File: src/rtl/econet_handshake_ctrl.sv
// Econet four-way handshake receiver controller: scout detection, ACK requests,
// data-frame wait with timeout, and sticky completion/error interrupt.
module econet_handshake_ctrl #(
    parameter int SCOUT_MAX = 8,
    parameter int TO_WIDTH  = 20,
    parameter int TIMEOUT   = 500000
) (
    input  logic        sys_clk,
    input  logic        reset_n,
    input  logic        enable,
    input  logic [7:0]  listen_port,
    input  logic        frame_valid,
    input  logic [10:0] frame_cnt,
    input  logic [15:0] frame_src,
    input  logic [15:0] frame_scout,
    output logic        frame_clear,
    output logic        tx_req,
    output logic [15:0] tx_dst,
    input  logic        tx_done,
    input  logic        tx_err,
    output logic [7:0]  hs_ctrl,
    output logic [7:0]  hs_port,
    output logic [10:0] hs_len,
    output logic [1:0]  err_code,
    output logic        irq,
    input  logic        irq_ack,
    output logic [2:0]  state
);

    typedef enum logic [2:0] {
        IDLE      = 3'd0,
        ACK1      = 3'd1,
        WAIT_DATA = 3'd2,
        ACK2      = 3'd3
    } state_t;

    localparam logic [10:0]         SCOUT_MAX_C = 11'(SCOUT_MAX);
    localparam logic [TO_WIDTH-1:0] TO_LAST     = TO_WIDTH'(TIMEOUT - 1);

    state_t              state_q, state_d;
    logic                valid_prev_q;
    logic                frame_clear_q, frame_clear_d;
    logic [15:0]         src_q, src_d;
    logic [7:0]          hs_ctrl_q, hs_ctrl_d;
    logic [7:0]          hs_port_q, hs_port_d;
    logic [10:0]         hs_len_q, hs_len_d;
    logic [1:0]          err_code_q, err_code_d;
    logic                irq_q, irq_d;
    logic                irq_set;
    logic [TO_WIDTH-1:0] timer_q, timer_d;
    logic                abort_q, abort_d;

    logic       new_frame;
    logic [7:0] scout_port;
    logic       scout_ok;
    logic       data_ok;
    logic       leave_after_tx;

    assign new_frame  = frame_valid & ~valid_prev_q;
    assign scout_port = frame_scout[7:0];
    assign scout_ok   = new_frame & enable & (frame_cnt <= SCOUT_MAX_C) &
                        (scout_port != 8'd0) &
                        ((listen_port == 8'd0) | (scout_port == listen_port));
    assign data_ok    = new_frame & (frame_src == src_q) & (frame_cnt > 11'd4);
    // A disable seen at any point during an ACK turns its completion into a quiet return to IDLE.
    assign leave_after_tx = abort_q | ~enable;

    always_comb begin
        state_d       = state_q;
        src_d         = src_q;
        hs_ctrl_d     = hs_ctrl_q;
        hs_port_d     = hs_port_q;
        hs_len_d      = hs_len_q;
        err_code_d    = err_code_q;
        timer_d       = timer_q;
        abort_d       = abort_q;
        irq_set       = 1'b0;
        frame_clear_d = new_frame;

        case (state_q)
            IDLE: begin
                abort_d = 1'b0;
                if (scout_ok) begin
                    src_d     = frame_src;
                    hs_ctrl_d = frame_scout[15:8];
                    hs_port_d = scout_port;
                    state_d   = ACK1;
                end
            end
            ACK1: begin
                if (!enable) abort_d = 1'b1;
                if (tx_err) begin
                    state_d    = IDLE;
                    err_code_d = 2'd2;
                    irq_set    = 1'b1;
                end else if (tx_done) begin
                    timer_d = '0;
                    state_d = leave_after_tx ? IDLE : WAIT_DATA;
                end
            end
            WAIT_DATA: begin
                timer_d = timer_q + 1'b1;
                if (!enable) begin
                    state_d = IDLE;
                end else if (data_ok) begin
                    hs_len_d = frame_cnt - 11'd4;
                    state_d  = ACK2;
                end else if (timer_q == TO_LAST) begin
                    state_d    = IDLE;
                    err_code_d = 2'd1;
                    irq_set    = 1'b1;
                end
            end
            ACK2: begin
                if (!enable) abort_d = 1'b1;
                if (tx_err) begin
                    state_d    = IDLE;
                    err_code_d = 2'd3;
                    irq_set    = 1'b1;
                end else if (tx_done) begin
                    state_d = IDLE;
                    if (!leave_after_tx) begin
                        err_code_d = 2'd0;
                        irq_set    = 1'b1;
                    end
                end
            end
            default: state_d = IDLE;
        endcase

        irq_d = irq_set | (irq_q & ~irq_ack);
    end

    always_ff @(posedge sys_clk or negedge reset_n) begin
        if (!reset_n) begin
            state_q       <= IDLE;
            valid_prev_q  <= 1'b0;
            frame_clear_q <= 1'b0;
            src_q         <= '0;
            hs_ctrl_q     <= '0;
            hs_port_q     <= '0;
            hs_len_q      <= '0;
            err_code_q    <= '0;
            irq_q         <= 1'b0;
            timer_q       <= '0;
            abort_q       <= 1'b0;
        end else begin
            state_q       <= state_d;
            valid_prev_q  <= frame_valid;
            frame_clear_q <= frame_clear_d;
            src_q         <= src_d;
            hs_ctrl_q     <= hs_ctrl_d;
            hs_port_q     <= hs_port_d;
            hs_len_q      <= hs_len_d;
            err_code_q    <= err_code_d;
            irq_q         <= irq_d;
            timer_q       <= timer_d;
            abort_q       <= abort_d;
        end
    end

    assign frame_clear = frame_clear_q;
    assign tx_req      = (state_q == ACK1) || (state_q == ACK2);
    assign tx_dst      = src_q;
    assign hs_ctrl     = hs_ctrl_q;
    assign hs_port     = hs_port_q;
    assign hs_len      = hs_len_q;
    assign err_code    = err_code_q;
    assign irq         = irq_q;
    assign state       = state_q;

endmodule

File: config.mk
export PLATFORM = ihp-sg13g2
export DESIGN_NAME = econet_handshake_ctrl
export DESIGN_NICKNAME = d
export VERILOG_FILES = /design/src/rtl/econet_handshake_ctrl.sv
export SDC_FILE = /design/constraint.sdc
export NUM_CORES = 1
export LEC_CHECK = 0
export BUFFER_PORTS_ARGS = -buffer_cell sg13g2_buf_2
export CORE_MARGIN = 24
export CORE_UTILIZATION = 45
export DETAILED_ROUTE_END_ITERATION = 8
export PLACE_DENSITY = 0.71
export SLEW_MARGIN = 25
export SYNTH_ARGS = -nofsm -noshare
export SYNTH_HDL_FRONTEND = slang
export SYNTH_SLANG_ARGS = --single-unit
File: constraint.sdc
create_clock -name sys_clk -period 4 [get_ports sys_clk]
set_input_delay 0.8 -clock sys_clk [delete_from_list [all_inputs] [get_ports sys_clk]]
set_output_delay 0.8 -clock sys_clk [all_outputs]
set_load 0.02 [all_outputs]
==> metrics.cfg <==
[worst_setup_path]
crit_type=in -> reg
critical_path.cell_chain=buf_2, nor4_1, nand3b_1, a21oi_1, nand4_1, buf_1, buf_1, mux2_1
r2r_end=tx_dst[0]
start_kind=primary input
crit_slowest_cell=nand4_1
r2r_start=valid_prev_q
cpMostUsedCell=buf_1
end_kind=flop
cp_max_fo=8
r2r_cells=6
cp.arrival_ns=2.40
cp.required_ns=4.21
slowest_delay_ns=0.44
rrSetupSlack_ns=2.33

[clocking]
cts_made_buffers=17
cts_setup_buffers=0
cts_resized=0
cts_root_buffer=buf_4
cts_tree=built
h-tree-depth=4
postCtsHoldBufs=0
clk_pin_slew_worst_paths_ns=0.03
clock_sinks=71
clk_path_buf_depth=2
insertion_delay_ns=0.33

[route]
routed_wl_mm=13.3
vias_per_cell=5.89
wl_metal3_mm=5.95
wl_per_cell_um=28.1
wl_metal4_um=178
drt.antenna.violating_nets=0
drc=0
dr.pass1.iters=4
route.layer.metal2.wl_mm=7.15
vias=2779
dr.first_iter.drc_count=159

[pwr]
powerDensity_nw_per_um2=188
p_sw_frac=0.147
pwr-share-clk=0.334
ir_drop_mv=3.06
p_leak_nw=430
seqPwrFrac=0.628
power.internal_mw=1.27
power_frac_comb=0.038
p_switching_mw=0.219

[grt]
grt_use_total=0.0655
grt_use_metal4=0
grt_pass1_wl_mm=20.9
antenna_found_initial=0
grt_max_degree=17
use_metal3=0.102
metal2_usage=0.167
grt_pass1_vias=3085
gr-total-overflow=0
grt_busiest_layer=Metal2

[layout]
fin_nets=523
drive_above_1_share=0.278
synthToLayoutAreaGrowth_pct=22.6
antennaDiodeCount=0
design_area_um2=7910
fillers=761

[synthesis]
synth_cell_types=31
synth_seq_cells=71
syn_avg_cell_area_um2=19.6
synthesis.area_um2=6450
synth.area.top_cells=dfrbpq_1, mux2_1, o21ai_1
ys.flop_type=dfrbpq_1
syn_nets=387
ys_warn_count=1
synth_top_cell_area_share=0.539
syn_inst=329
synth_seq_area_share=0.539
yosysTopAreaCell=dfrbpq_1

[run]
max_cap_violations=0

[sta]
slew_headroom=0.809
slew_viol_final=0
rsz0062_at_grt=no
finClkSkew_ns=0.00309
drv_fanout=1
fin_tns_setup_ns=0
finalSetupViolations=0
tightest_slew_ns=0.478
finalCriticalPeriod_ns=2.19
whs_ns=0.266
period_share=0.547
finalHoldViolCount=0
clock.fmax_ghz=0.457

[die]
core_area_um2=14000
ios=109
start_util=0.461
die_h_um=168
nWellTaps=0
die_w_um=168
fp-row-count=31
die_area_um2=28100

[outcome]
violations=fanout limit
outcome=finished, violations left

[placement]
io_buffer_count=107
gp_congestion=0.556
dp_hpwl_mm=10.9
dpl_cell_area_um2=7470

[min_path]
hold_class=reg -> reg
min-delay-start=valid_prev_q
hold_path_end=frame_clear
hold_depth=1

[worst max-delay path by stage]
| stage | end | cells past startpoint | startpoint | slack, ns |
|---|---|---|---|---|
| after CTS | tx_dst[3] | 8 | frame_cnt[5] | 1.78 |
| after global routing | hs_ctrl[6] | 8 | frame_cnt[5] | 1.62 |
| final | tx_dst[0] | 8 | frame_cnt[5] | 1.81 |
| after global placement | hs_ctrl[5] | 8 | frame_cnt[5] | 1.52 |
| after detailed placement | hs_ctrl[3] | 8 | frame_cnt[5] | 1.44 |
| after floorplan | hs_len[6] | 5 | frame_src[10] | 2.16 |
[critical path: cells and delay by family]
| kind | cells | cell delay, ns |
|---|---|---|
| AOI/OAI and AO/OA | 1 | 0.12 |
| muxes | 1 | 0.17 |
| and+or+nand+nor | 3 | 0.76 |
| buffers and inverters | 3 | 0.54 |
[placed cells by master (no fill, tap or decap), types with 12 or more instances in the layout]
master,instances
buf_1,22
buf_2,107
buf_8,16
dfrbpq_1,71
inv_1,16
mux2_1,42
nand2_1,25
nand3_1,18
nand4_1,13
o21ai_1,35
xnor2_1,12
xor2_1,19
[sequential cells by signal, indices dropped and copies added (netlist names), 2 cells and up]
signal / flops
hs_len: 11
timer_q: 20
hs_port: 8
tx_dst: 16
hs_ctrl: 8
err_code: 2
state: 2
[per-layer routing]
metal / vias to the layer above / part of all wire
Metal5: - / 0
Metal4: 0 / 0.013
Metal3: 38 / 0.45
Metal2: 1225 / 0.54
Metal1: 1516 / -
[cell type report]
class	instances	area (um^2)	share of cell area
Clock inverter	9	49.0	0.00619
Tie cell	1	7.26	0.000917
Inverter	7	38.1	0.00482
Sequential cell	71	3480	0.440
Clock buffer	17	392	0.0495
Multi-Input combinational cell	238	2820	0.356
Timing Repair Buffer	129	1130	0.143
[cells by family (layout without fill, tap and decap cells)]
| kind of cell | after synthesis | after routing | share of synthesized area |
|---|---|---|---|
| flops | 71 | 71 | 0.539 |
| buf+inv | 19 | 162 | 0.0233 |
| compound gates | 53 | 53 | 0.0779 |
| other cells | 1 | 1 | 0.00112 |
| xor+xnor | 31 | 31 | 0.0697 |
| simple gates | 111 | 111 | 0.168 |
| mux | 43 | 43 | 0.121 |
[Yosys cell counts, types with 6 or more instances]
library cell / n
a21oi_1: 10
o21ai_1: 35
nor4_1: 10
mux2_1: 42
nand2b_1: 9
xnor2_1: 12
inv_1: 7
nand2_1: 25
dfrbpq_1: 71
xor2_1: 19
nor3_1: 6
buf_1: 7
nand4_1: 13
nor2b_1: 7
nand3_1: 18
[through the flow]
| stage | setup slack (ns) | util | total power [mW] | std cells |
|---|---|---|---|---|
| global route | 1.62 | 0.565 | 1.54 | 472 |
| global placement | 1.52 | 0.533 | 0.999 | 446 |
| CTS | 1.78 | 0.565 | 1.50 | 472 |
| detailed placement | 1.44 | 0.533 | 1.00 | 446 |
| finish | 1.81 | 0.565 | 1.49 | 472 |
| floorplan | 2.16 | - | 0.961 | 329 |
[power by group through the flow]
stage	Clock, mW	Combinational, mW	Sequential, mW
2_1_floorplan	0	0.0162	0.944
3_3_place_gp	0	0.0555	0.943
3_5_place_dp	0	0.0566	0.943
4_1_cts	0.506	0.0569	0.934
5_1_grt	0.540	0.0631	0.933
6_report	0.497	0.0567	0.934
Note: power is estimated with default switching activity, not from simulation.
